**config.mk**
```make
export PLATFORM = ihp-sg13g2
export DESIGN_NAME = i2s_rx
export DESIGN_NICKNAME = d
export VERILOG_FILES = /design/src/rtl/i2s_rx.sv
export SDC_FILE = /design/constraint.sdc
export NUM_CORES = 1
export LEC_CHECK = 0
export ABC_AREA = 1
export CAP_MARGIN = 15
export CORE_ASPECT_RATIO = 0.75
export CORE_MARGIN = 17
export CORE_UTILIZATION = 49
export DETAILED_ROUTE_END_ITERATION = 16
export DONT_BUFFER_PORTS = 1
export HOLD_SLACK_MARGIN = 0.15
export PLACE_DENSITY = 0.67
export SKIP_LAST_GASP = 1
export SYNTH_ARGS = -nofsm -noshare
export SYNTH_HDL_FRONTEND = slang
export SYNTH_SLANG_ARGS = --single-unit
export TNS_END_PERCENT = 10
```
**constraint.sdc**
```tcl
create_clock -name clk_50 -period 1.95 [get_ports clk_50]
set_clock_uncertainty 0.1 [all_clocks]
set_input_delay 0.39 -clock clk_50 [delete_from_list [all_inputs] [get_ports clk_50]]
set_output_delay 0.39 -clock clk_50 [all_outputs]
set_load 0.01 [all_outputs]
```
**src/rtl/i2s_rx.sv**
```systemverilog
// i2s_rx: I2S ADC deserialiser on clk_50; valid fires 4 cycles after the bclk rise carrying the right LSB.
// No backpressure by default; I2S_RX_HANDSHAKE_EN adds ready/overrun and holds valid until accepted.
module i2s_rx #(
  parameter int DATA_W   = 24,
  parameter int MAX_SLOT = 31
) (
  input  logic              clk_50,
  input  logic              reset,
  input  logic              configured,
  input  logic              bclk,
  input  logic              adclrck,
  input  logic              adcdat,
  output logic [DATA_W-1:0] left_data,
  output logic [DATA_W-1:0] right_data,
  output logic              valid,
  output logic              frame_err
`ifdef I2S_RX_HANDSHAKE_EN
  ,
  input  logic              ready,
  output logic              overrun
`endif
);
  localparam int CNT_W = $clog2(MAX_SLOT + 1);
  localparam logic [CNT_W-1:0] LAST_BIT = CNT_W'(DATA_W - 1);
  localparam logic [CNT_W-1:0] SLOT_LIM = CNT_W'(MAX_SLOT);

  typedef enum logic [1:0] {ST_IDLE, ST_SHIFT, ST_PAD} state_t;

  logic              r_bclk_s1, r_bclk_s2, r_bclk_s3;
  logic              r_lrck_s1, r_lrck_s2, r_dat_s1, r_dat_s2;
  logic              r_bit_tick, r_lrck_prev;
  state_t            r_state, w_state_nxt;
  logic              r_chan;
  logic [CNT_W-1:0]  r_bit_cnt;
  logic [DATA_W-1:0] r_shift, r_left_hold, r_left_data, r_right_data;
  logic              r_valid, r_frame_err;
  logic              w_lr_edge, w_start, w_chan_nxt, w_shift, w_count, w_done, w_err, w_commit;
  logic [DATA_W-1:0] w_shift_nxt;

  always_ff @(posedge clk_50 or negedge reset) begin
    if (!reset) begin
      r_bclk_s1   <= 1'b0;
      r_bclk_s2   <= 1'b0;
      r_bclk_s3   <= 1'b0;
      r_lrck_s1   <= 1'b0;
      r_lrck_s2   <= 1'b0;
      r_dat_s1    <= 1'b0;
      r_dat_s2    <= 1'b0;
      r_bit_tick  <= 1'b0;
      r_lrck_prev <= 1'b0;
    end else begin
      r_bclk_s1   <= bclk;
      r_bclk_s2   <= r_bclk_s1;
      r_bclk_s3   <= r_bclk_s2;
      r_lrck_s1   <= adclrck;
      r_lrck_s2   <= r_lrck_s1;
      r_dat_s1    <= adcdat;
      r_dat_s2    <= r_dat_s1;
      // Registered edge detect; lrck/data stay stable until the next bclk fall.
      r_bit_tick  <= r_bclk_s2 & ~r_bclk_s3;
      if (r_bit_tick) r_lrck_prev <= r_lrck_s2;
    end
  end

  assign w_lr_edge   = r_bit_tick & (r_lrck_s2 != r_lrck_prev);
  assign w_shift_nxt = {r_shift[DATA_W-2:0], r_dat_s2};
  assign w_commit    = w_done & r_chan;

  always_ff @(posedge clk_50 or negedge reset) begin
    if (!reset) r_state <= ST_IDLE;
    else        r_state <= w_state_nxt;
  end

  always_comb begin
    w_state_nxt = r_state;
    w_start     = 1'b0;
    w_chan_nxt  = ~r_chan;
    w_shift     = 1'b0;
    w_count     = 1'b0;
    w_done      = 1'b0;
    w_err       = 1'b0;
    if (!configured) begin
      w_state_nxt = ST_IDLE;
    end else if (r_bit_tick) begin
      case (r_state)
        ST_IDLE: begin
          if (w_lr_edge && !r_lrck_s2) begin
            w_state_nxt = ST_SHIFT;
            w_start     = 1'b1;
            w_chan_nxt  = 1'b0;
          end
        end
        ST_SHIFT: begin
          w_shift = 1'b1;
          // A word finishing on the edge tick completes and the tick becomes the next delay bit.
          if (r_bit_cnt == LAST_BIT) begin
            w_done = 1'b1;
            if (w_lr_edge) w_start     = 1'b1;
            else           w_state_nxt = ST_PAD;
          end else if (w_lr_edge) begin
            w_err       = 1'b1;
            w_state_nxt = ST_IDLE;
          end
        end
        ST_PAD: begin
          if (w_lr_edge) begin
            w_start     = 1'b1;
            w_state_nxt = ST_SHIFT;
          end else if (r_bit_cnt == SLOT_LIM) begin
            w_err       = 1'b1;
            w_state_nxt = ST_IDLE;
          end else begin
            w_count = 1'b1;
          end
        end
        default: w_state_nxt = ST_IDLE;
      endcase
    end
  end

  always_ff @(posedge clk_50 or negedge reset) begin
    if (!reset) begin
      r_chan      <= 1'b0;
      r_bit_cnt   <= '0;
      r_shift     <= '0;
      r_left_hold <= '0;
      r_frame_err <= 1'b0;
    end else begin
      r_frame_err <= w_err;
      if (w_state_nxt == ST_IDLE) begin
        r_chan      <= 1'b0;
        r_bit_cnt   <= '0;
        r_shift     <= '0;
        r_left_hold <= '0;
      end else begin
        if (w_start) begin
          r_bit_cnt <= '0;
          r_chan    <= w_chan_nxt;
        end else if ((w_shift || w_count) && r_bit_cnt != SLOT_LIM) begin
          r_bit_cnt <= r_bit_cnt + 1'b1;
        end
        if (w_shift) r_shift <= w_shift_nxt;
        if (w_done && !r_chan) r_left_hold <= w_shift_nxt;
      end
    end
  end

`ifdef I2S_RX_HANDSHAKE_EN
  logic r_overrun;

  always_ff @(posedge clk_50 or negedge reset) begin
    if (!reset) begin
      r_valid      <= 1'b0;
      r_overrun    <= 1'b0;
      r_left_data  <= '0;
      r_right_data <= '0;
    end else if (w_commit && (!r_valid || ready)) begin
      r_valid      <= 1'b1;
      r_left_data  <= r_left_hold;
      r_right_data <= w_shift_nxt;
    end else if (w_commit) begin
      r_overrun    <= 1'b1;
    end else if (r_valid && ready) begin
      r_valid      <= 1'b0;
    end
  end

  assign overrun = r_overrun;
`else
  always_ff @(posedge clk_50 or negedge reset) begin
    if (!reset) begin
      r_valid      <= 1'b0;
      r_left_data  <= '0;
      r_right_data <= '0;
    end else begin
      r_valid <= w_commit;
      if (w_commit) begin
        r_left_data  <= r_left_hold;
        r_right_data <= w_shift_nxt;
      end
    end
  end
`endif

  assign left_data  = r_left_data;
  assign right_data = r_right_data;
  assign valid      = r_valid;
  assign frame_err  = r_frame_err;
endmodule

```
==> impl_metrics.py, run 1 <==
metrics = {
    "setup_path": {
        "ff2ff_path_depth": 12,
        "start_kind": "register",
        "arrival_ps": 1800,
        "cp-endpoint": "r_left_hold[14]",
        "timing.rr.start": "r_state[0]",
        "end_kind": "register",
        "cp_cell_sequence": "inv_2 -> nor2_2 -> nand3_1 -> nand2_1 -> nand2_1 -> nand2_1 -> nand2_1 -> nand2_1 -> buf_1 -> buf_1 -> nand3_1 -> nand2_1",
        "path_common_cell": "nand2_1",
        "critPathSlowestCell": "dfrbpq_1",
        "critPathLaunch": "r_state[0]",
        "crit_required_ps": 2090,
        "r2r_end": "r_left_hold[14]",
        "criticalPathCategory": "reg -> reg",
        "path_max_fanout": 8,
        "ff2ff_setup_slack_ps": 290,
        "critical-path-max-stage-delay_ps": 200,
    },
    "route": {
        "ant_nets": 0,
        "initialDrtViolationCount": 177,
        "route.vias.total": 3091,
        "drt_first_pass_iters": 4,
        "drc": 0,
        "via_per_inst": 6.22,
        "wire_per_inst_um": 27.0,
        "wl_um": 13400,
    },
    "job": {
        "cap_violations": 0,
    },
    "synthesis": {
        "synthFlopType": "dfrbpq_1",
        "avgSynthCellArea_um2": 21.5,
        "netlist.area_leader.share": 0.643,
        "synth_area_leaders": "dfrbpq_1 (64%), mux2_1 (10%), nand3_1 (10%)",
        "ys_warn_count": 1,
        "synthDistinctLibCells": 18,
        "yosys.area.top_type": "dfrbpq_1",
        "postSynthNetCount": 411,
        "synthCells": 405,
        "syn_area_um2": 8690,
        "yosysSeqAreaShare": 0.643,
        "ys_seq_elements": 114,
    },
    "die": {
        "tap_cells": 0,
        "core_um2": 17400,
        "rows": 30,
        "die_h_um": 149,
        "initial_core_util": 0.500,
        "dieWidth_um": 188,
        "io-pin-count": 56,
        "dieArea_um2": 28000,
    },
    "pwr": {
        "ir_drop_mv": 10.8,
        "p_leak_nw": 520,
        "total_power_mw": 6.67,
        "powerDensity_nw_per_um2": 638,
    },
    "finish": {
        "final_cells": 497,
        "finalNetCount": 491,
        "syn_to_final_growth_pct": 20.3,
        "num_antenna_cells": 0,
        "multi_input_area_um2": 2640,
        "final_cell_area_um2": 10500,
        "final_layout_size_suffix_gt1_frac": 0.141,
        "fin_util": 0.602,
        "regArea_um2": 5580,
        "fillers": 826,
    },
    "outcome": {
        "violations": "fanout limit",
        "outcome": "finished with violations",
    },
    "timing": {
        "worst_pin_slew_ps": 256,
        "fmax_mhz": 602,
        "grt_setup_unrepaired": "false",
        "setup_viol": 0,
        "drv_slew": 0,
        "layout_min_cycle_time_ps": 1660,
        "fin_crit_sh": 0.852,
        "drv_fanout": 3,
        "hold_viol_final": 0,
        "max_slew_margin": 0.898,
        "fin_tns_setup_ps": 0,
    },
    "place": {
        "gp_congestion": 0.487,
        "dp_cells": 422,
        "place_area_um2": 8620,
        "dp.final_hpwl_um": 8620,
        "port_buffers": 0,
    },
    "cts": {
        "cts_max_path_buffers": 3,
        "cts_tree": "done",
        "cts_made_buffers": 49,
        "clkLatencyLatePin_ps": 370,
        "clk_pin_slew_ps": 20,
        "clock-sinks": 114,
        "ctsResizeCount": 0,
        "h-tree-depth": 5,
        "cts-root-buf": "buf_8",
    },
    "global_routing": {
        "track_usage": 0.0677,
        "grt_pass1_wl_um": 21500,
        "antenna_found_initial": 0,
        "grt_pass1_vias": 3243,
        "grt_overflow": 0,
        "grt_max_degree": 115,
    },
    "worst_hold_path": {
        "hold_class": "in -> async",
    },
}
## repair_timing
| item | CTS | global route |
|---|---|---|
| endpoints found under the hold margin | 124 | 68 |
| hold buffers | 9 | 3 |
| setup buffers | 0 | 0 |
## synth_stat cells, types with 2 or more instances
master / number
a21oi_1: 5
buf_1: 4
buf_2: 6
buf_4: 6
buf_8: 9
dfrbpq_1: 114
inv_1: 11
mux2_1: 49
nand2_1: 66
nand2_2: 4
nand3_1: 98
nor2_1: 17
nor2_2: 4
nor2b_1: 2
nor2b_2: 3
xnor2_1: 5
## metal layers
metal	global-route usage	wire length, µm	up-vias
Metal1	-	-	1634
Metal2	0.165	6750	1395
Metal3	0.112	6320	60
Metal4	0.00133	335	2
Metal5	0	9	-
## final cells by class
type	instances	area share
Timing Repair Buffer	54	0.0545
Inverter	13	0.00746
Clock inverter	14	0.00729
Clock buffer	49	0.144
Multi-Input combinational cell	253	0.253
Sequential cell	114	0.534
## sequential cells by signal (all words and copies together) (netlist names)
| register | cells |
|---|---|
| left_data | 24 |
| r_left_hold | 24 |
| right_data | 24 |
| r_shift | 23 |
| r_bit_cnt | 5 |
| r_state | 2 |
| frame_err | 1 |
| r_bclk_s1 | 1 |
| r_bclk_s2 | 1 |
| r_bclk_s3 | 1 |
| r_bit_tick | 1 |
| r_chan | 1 |
| r_dat_s1 | 1 |
| r_dat_s2 | 1 |
| r_lrck_prev | 1 |
| r_lrck_s1 | 1 |
| r_lrck_s2 | 1 |
| valid | 1 |
## stage by stage
stage                     hold WS (ps)  worst slack [ps]
final                              154               288
after global routing               160               114
after CTS                         64.2               292
after detailed placement          86.0               339
after global placement            84.1               385
after floorplan                   83.6               625
## power by group
| part | internal [mW] | switching (mW) | total [mW] |
|---|---|---|---|
| clock | 2.45 | 0.941 | 3.39 |
| combinational | 0.0364 | 0.0668 | 0.103 |
| sequential | 3.18 | 0.00526 | 3.18 |
## how the worst min path moves through the flow
stage,end,slack (ps),cells after the start
floorplan,r_bclk_s2,80,0
global placement,r_bclk_s2,80,0
detailed placement,r_lrck_s2,90,0
CTS,right_data[11],60,0
global route,right_data[10],160,1
finish,right_data[19],150,1
## cell usage in the layout (no fill, tap or decap)
cell type,netlist,final
nand3_1,98,98
nand2_1,66,66
a21oi_1,5,5
buf_8,9,33
buf_1,4,36
dlygate4sd3_1,0,10
nand2_2,4,4
buf_16,0,18
dfrbpq_1,114,114
nor2b_1,2,2
buf_2,6,6
nor2_1,17,17
nor2b_2,3,3
inv_1,11,25
inv_4,1,1
inv_2,1,1
xnor2_1,5,5
mux2_1,49,49
nor2_2,4,4
## kinds of logic (layout without fill, tap and decap cells)
| family | Yosys count | count (layout) | share of synthesized area |
|---|---|---|---|
| AOI/OAI and AO/OA | 5 | 5 | 0.00522 |
| xor gates and xnor gates | 5 | 5 | 0.00835 |
| buffers and inverters | 38 | 130 | 0.0530 |
| DFF | 114 | 114 | 0.643 |
| muxes | 49 | 49 | 0.102 |
| and+or+nand+nor | 194 | 194 | 0.188 |
## critical path, delay by kind of cell (launching register included)
family | cells | cell delay (ps)
flip-flops | 1 | 200
buffers and inverters | 3 | 420
AND/OR/NAND/NOR | 9 | 820
Note: power is estimated with default switching activity, not from simulation.
==> run 2: changes to the inputs <==
--- a/config.mk
+++ b/config.mk
@@ -5,10 +5,8 @@
 export SDC_FILE = /design/constraint.sdc
 export NUM_CORES = 1
 export LEC_CHECK = 0
-export ABC_AREA = 1
 export CAP_MARGIN = 15
 export CORE_ASPECT_RATIO = 0.75
-export CORE_MARGIN = 17
 export CORE_UTILIZATION = 49
 export DETAILED_ROUTE_END_ITERATION = 16
 export DONT_BUFFER_PORTS = 1
==> run 2 against run 1 <==
Effect of this change:
- setup slack worse by 100 ps
- critical endpoint is now left_data[7]
- synthesized cell count shrank 0.25%
- the flow still finishes with violations (fanout limit)
- core utilization grew 1.5 points
==> impl_metrics.py, run 2 <==
metrics = {
    "outcome": {
        "outcome": "finished with violations",
        "violations": "fanout limit",
    },
    "global_routing": {
        "grt_pass1_wl_um": 23700,
        "antenna_found_initial": 0,
        "grt_pass1_vias": 3493,
        "track_usage": 0.0732,
        "grt_overflow": 0,
        "grt_max_degree": 56,
    },
    "job": {
        "cap_violations": 0,
    },
    "place": {
        "port_buffers": 0,
        "gp_congestion": 0.474,
        "place_area_um2": 8780,
        "dp.final_hpwl_um": 9610,
        "post-place-ws_ps": 140,
    },
    "route": {
        "wire_per_inst_um": 29.7,
        "drt_first_pass_iters": 4,
        "wl_um": 15400,
        "route.vias.total": 3424,
        "via_per_inst": 6.60,
        "ant_nets": 0,
        "drc": 0,
        "initialDrtViolationCount": 220,
    },
    "synthesis": {
        "ys_warn_count": 1,
        "syn_area_um2": 8730,
        "synth_common_cells": "dfrbpq_1 (114), nand2_1 (73), mux2_1 (50), a22oi_1 (47), o21ai_1 (29)",
        "postSynthNetCount": 410,
        "synthFlopType": "dfrbpq_1",
        "netlist.area_leader.share": 0.640,
        "yosys.area.top_type": "dfrbpq_1",
        "synthCells": 404,
        "yosysMostFrequentCell": "dfrbpq_1",
        "yosysSeqAreaShare": 0.640,
        "avgSynthCellArea_um2": 21.6,
        "synthDistinctLibCells": 28,
        "synth_area_leaders": "dfrbpq_1 (64%), mux2_1 (10%), nand2_1 (6.1%)",
        "ys_seq_elements": 114,
    },
    "cts": {
        "cts_tree": "done",
        "cts_max_path_buffers": 3,
        "clk_pin_slew_ps": 20,
        "cts_made_buffers": 49,
        "ctsResizeCount": 0,
        "clock-sinks": 114,
        "h-tree-depth": 5,
        "cts-root-buf": "buf_8",
        "clkLatencyLatePin_ps": 360,
    },
    "finish": {
        "final_common_cell": "dfrbpq_1",
        "mostFrequentLayoutCells": "dfrbpq_1 (114), nand2_1 (73), buf_1 (62)",
        "fillers": 802,
        "finalNetCount": 513,
        "final_layout_size_suffix_gt1_frac": 0.114,
        "regArea_um2": 5580,
        "final_cell_area_um2": 10700,
        "multi_input_area_um2": 2790,
        "num_antenna_cells": 0,
        "syn_to_final_growth_pct": 23.1,
    },
    "die": {
        "tap_cells": 0,
        "die_h_um": 151,
        "io-pin-count": 56,
        "dieArea_um2": 28500,
        "rows": 30,
        "dieWidth_um": 189,
        "initial_core_util": 0.501,
        "core_um2": 17400,
    },
    "setup_path": {
        "critical-path-max-stage-delay_ps": 290,
        "crit_buf_inv": 2,
        "cp_cell_sequence": "nand2b_1 -> nor2_1 -> nand3_1 -> buf_4 -> buf_1 -> mux2_1",
        "path_max_fanout": 8,
        "end_kind": "register",
        "criticalPathCategory": "reg -> reg",
        "path_delay_family": "simple AND/OR/NAND/NOR gates",
        "critPathSlowestCell": "nor2_1",
        "start_kind": "register",
        "arrival_ps": 1900,
        "crit_required_ps": 2090,
    },
    "timing": {
        "grt_setup_unrepaired": "true",
        "worst_pin_slew_ps": 466,
        "fin_crit_sh": 0.905,
        "drv_fanout": 1,
        "setup_viol": 0,
        "max_slew_margin": 0.814,
        "drv_slew": 0,
        "layout_min_cycle_time_ps": 1760,
        "hold_viol_final": 0,
        "fmax_mhz": 567,
        "fin_ws_ps": 186,
    },
    "worst_hold_path": {
        "hold_class": "reg -> reg",
    },
    "pwr": {
        "powerDensity_nw_per_um2": 622,
        "p_leak_nw": 506,
        "ir_drop_mv": 6.05,
    },
}
## run 2: cell types whose count changed in the layout (fill, tap and decap cells not counted), sizes merged, moves of 5 or more
cell and delta:
a221oi +8, buf +27, o21ai +29, nor2 -15, nand3 -95, nand2b +5
inv -6, a22oi +47
## run 2: per-layer routing
| metal | vias to the layer above | GRT usage | routed length (µm) |
|---|---|---|---|
| Metal5 | - | 0 | 46 |
| Metal4 | 4 | 0.00115 | 367 |
| Metal3 | 90 | 0.123 | 7330 |
| Metal2 | 1579 | 0.176 | 7680 |
| Metal1 | 1751 | - | - |
## run 2: what timing repair did
action,4_1_cts,5_1_grt
endpoints found under the hold margin,47,0
setup endpoints to repair,0,24
hold buffers,12,0
setup buffers,0,4
## run 2: final timing paths
kind / start / end / slack, ps / cells after the start
worst max-delay path: r_state[0] / left_data[7] / 190 / 6
min in group asynchronous: reset / right_data[23] / 550 / 2
worst max register to register: r_state[0] / left_data[7] / 190 / 6
worst min register to register: r_bclk_s2 / r_bit_tick / 170 / 1
worst min-delay path: r_bclk_s2 / r_bit_tick / 170 / 1
max in group asynchronous: reset / r_left_hold[10] / 640 / 4
## run 2: worst reg2reg max path: stages, from the launching register on
cell and delay, ps:
dfrbpq_1 260, nand2b_1 240, nor2_1 290, nand3_1 230, buf_4 160, buf_1 190, mux2_1 180
## run 2: logic make-up after synthesis
kind of cell | synth area share
XOR/XNOR | 0.00832
buffers and inverters | 0.0403
AO/OA/AOI/OAI | 0.108
multiplexers | 0.104
flip-flops | 0.640
AND/OR/NAND/NOR | 0.0998
## run 2: layout make-up
class / instances / share of cell area
inverter: 7 / 0.00355
sequential: 114 / 0.520
timing repair buffer: 83 / 0.0698
clock buffer: 49 / 0.140
clock inverter: 14 / 0.00709
multi-input combinational: 252 / 0.260
## run 2: power breakdown
part	switching, mW	internal, mW
clock	0.940	2.45
combinational	0.0768	0.0379
sequential	0.00858	3.18
## run 2: per-stage QoR
| step | setup TNS, ps | hold WS [ps] | std cells | utilization | total power [mW] |
|---|---|---|---|---|---|
| finish | 0 | 170 | 519 | 0.617 | 6.69 |
| global route | -790 | 185 | 519 | 0.617 | 6.87 |
| CTS | 0 | 163 | 494 | 0.606 | 6.70 |
| detailed placement | 0 | 87.8 | 419 | 0.504 | 3.27 |
| global placement | 0 | 84.7 | 419 | 0.504 | 3.27 |
| floorplan | 0 | 83.6 | 404 | - | 3.25 |
==> run 3: changes to the inputs <==
==> constraint.sdc (replaced) <==
create_clock -name clk_50 -period 1.65 [get_ports clk_50]
set_clock_uncertainty 0.1 [all_clocks]
set_input_delay 0.33 -clock clk_50 [delete_from_list [all_inputs] [get_ports clk_50]]
set_output_delay 0.33 -clock clk_50 [all_outputs]
set_load 0.01 [all_outputs]
==> run 3 against run 2 <==
Effect of this change:
- the flow finishes with violations (hold timing, fanout limit)
- hold slack got worse by 190 ps
- via count is 2.4% lower
- critical endpoint is now r_shift[20]
- non-clock buffer count is 21 lower
- die area unchanged
- final area decreased by 0.90%
- largest power group unchanged
- global-route usage barely moved
- clock power rose by 18%
- register-to-register slack worse by 95 ps
- count of clock-buffer cells in the layout did not move
- highest routed layer unchanged
- combinational power decreased by 22%
==> impl_metrics.py, run 3 (synthesized netlist as in run 2, its figures left out) <==
metrics = {
    "outcome": {
        "outcome": "finished with violations",
        "violations": "hold timing, fanout limit",
    },
    "cts": {
        "h-tree-depth": 5,
        "clock-sinks": 114,
        "cts-root-buf": "buf_8",
        "cts_max_path_buffers": 3,
        "cts_tree": "done",
        "clkLatencyLatePin_ps": 370,
        "cts_made_buffers": 49,
        "cts_hold_buffers": 8,
        "clk_pin_slew_ps": 20,
    },
    "timing": {
        "fin_ws_ps": 90.7,
        "fin_crit_sh": 0.945,
        "setup_viol": 0,
        "worst_pin_slew_ps": 260,
        "grt_setup_unrepaired": "true",
        "drv_slew": 0,
        "fmax_mhz": 641,
        "drv_fanout": 1,
        "hold_viol_final": 38,
        "layout_min_cycle_time_ps": 1560,
        "hold-worst-slack_ps": -22.1,
        "max_slew_margin": 0.896,
    },
    "place": {
        "dp.final_hpwl_um": 9640,
        "post-place-ws_ps": 36.3,
        "gp_congestion": 0.483,
        "port_buffers": 0,
    },
    "pwr": {
        "ir_drop_mv": 11.0,
        "powerDensity_nw_per_um2": 738,
        "p_leak_nw": 513,
    },
    "global_routing": {
        "grt_max_degree": 115,
        "grt_pass1_wl_um": 24000,
        "grt_overflow": 0,
        "grt_pass1_vias": 3427,
        "antenna_found_initial": 0,
        "track_usage": 0.0735,
    },
    "die": {
        "die_h_um": 151,
        "dieArea_um2": 28500,
        "core_um2": 17400,
        "dieWidth_um": 189,
        "tap_cells": 0,
        "rows": 30,
        "io-pin-count": 56,
        "initial_core_util": 0.501,
    },
    "finish": {
        "finalNetCount": 492,
        "num_antenna_cells": 0,
        "final_layout_size_suffix_gt1_frac": 0.141,
        "regArea_um2": 5580,
        "final_common_cell": "dfrbpq_1",
        "fillers": 810,
        "mostFrequentLayoutCells": "dfrbpq_1 (114), nand2_1 (73), mux2_1 (50)",
        "multi_input_area_um2": 2800,
        "syn_to_final_growth_pct": 22.0,
    },
    "route": {
        "drt_first_pass_iters": 4,
        "via_per_inst": 6.71,
        "drc": 0,
        "wl_um": 14800,
        "ant_nets": 0,
        "route.vias.total": 3342,
        "wire_per_inst_um": 29.7,
        "initialDrtViolationCount": 236,
    },
    "setup_path": {
        "crit_required_ps": 1780,
        "end_kind": "register",
        "start_kind": "register",
        "path_max_fanout": 8,
        "ff2ff_path_depth": 10,
        "arrival_ps": 1690,
        "criticalPathCategory": "reg -> reg",
    },
    "worst_hold_path": {
        "hold_class": "in -> async",
    },
    "job": {
        "cap_violations": 0,
    },
}
-- run 3: power breakdown --
part           internal [mW]  switching, mW
Sequential              3.76        0.00966
Combinational         0.0380         0.0520
Clock                   2.89           1.11
-- run 3: per-stage QoR --
stage | utilization | power, mW | area (µm²) | cells | setup TNS, ps
2_1_floorplan | - | 3.84 | 8730 | 404 | 0
3_3_place_gp | 0.510 | 3.87 | 8880 | 424 | 0
3_5_place_dp | 0.510 | 3.87 | 8880 | 424 | 0
4_1_cts | 0.608 | 7.89 | 10600 | 495 | 0
5_1_grt | 0.611 | 8.07 | 10600 | 498 | -562
6_report | 0.611 | 7.86 | 10600 | 498 | 0
-- run 3: final timing paths --
| check | endpoint | slack [ps] | from |
|---|---|---|---|
| setup / recovery | r_shift[20] | 90 | r_bit_cnt[0] |
| hold / removal | left_data[6] | -20 | reset |
| setup reg to reg | r_shift[20] | 90 | r_bit_cnt[0] |
| hold reg to reg | r_bit_tick | 160 | r_bclk_s2 |
| max in group asynchronous | r_shift[3] | 1390 | reset |
| min in group clk_50 | r_bit_tick | 160 | r_bclk_s2 |
-- run 3: per-layer routing --
| metal | track usage | wire [µm] | vias up |
|---|---|---|---|
| Metal1 | - | - | 1708 |
| Metal2 | 0.184 | 7790 | 1585 |
| Metal3 | 0.119 | 6850 | 47 |
| Metal4 | 0 | 153 | 2 |
| Metal5 | 0 | 6 | - |
-- run 3: area by class of cell --
cell class                      instances  area share
Clock buffer                           49       0.141
Clock inverter                         14     0.00716
Inverter                                7     0.00358
Multi-Input combinational cell        252       0.263
Sequential cell                       114       0.525
Timing Repair Buffer                   62      0.0605
-- run 3: critical path, cell delays in order (launching register included) --
cell and delay, ps:
dfrbpq_1 210, nand4_1 130, buf_2 120, buf_1 80
nor4_1 130, a21o_1 110, o21ai_1 80, buf_2 140
buf_8 100, buf_1 110, a22oi_1 100
-- run 3: timing repair --
action | CTS | global route
endpoints found under the hold margin | 122 | 94
setup endpoints to repair | 0 | 93
setup buffers | 0 | 3
gates resized for setup | 0 | 4
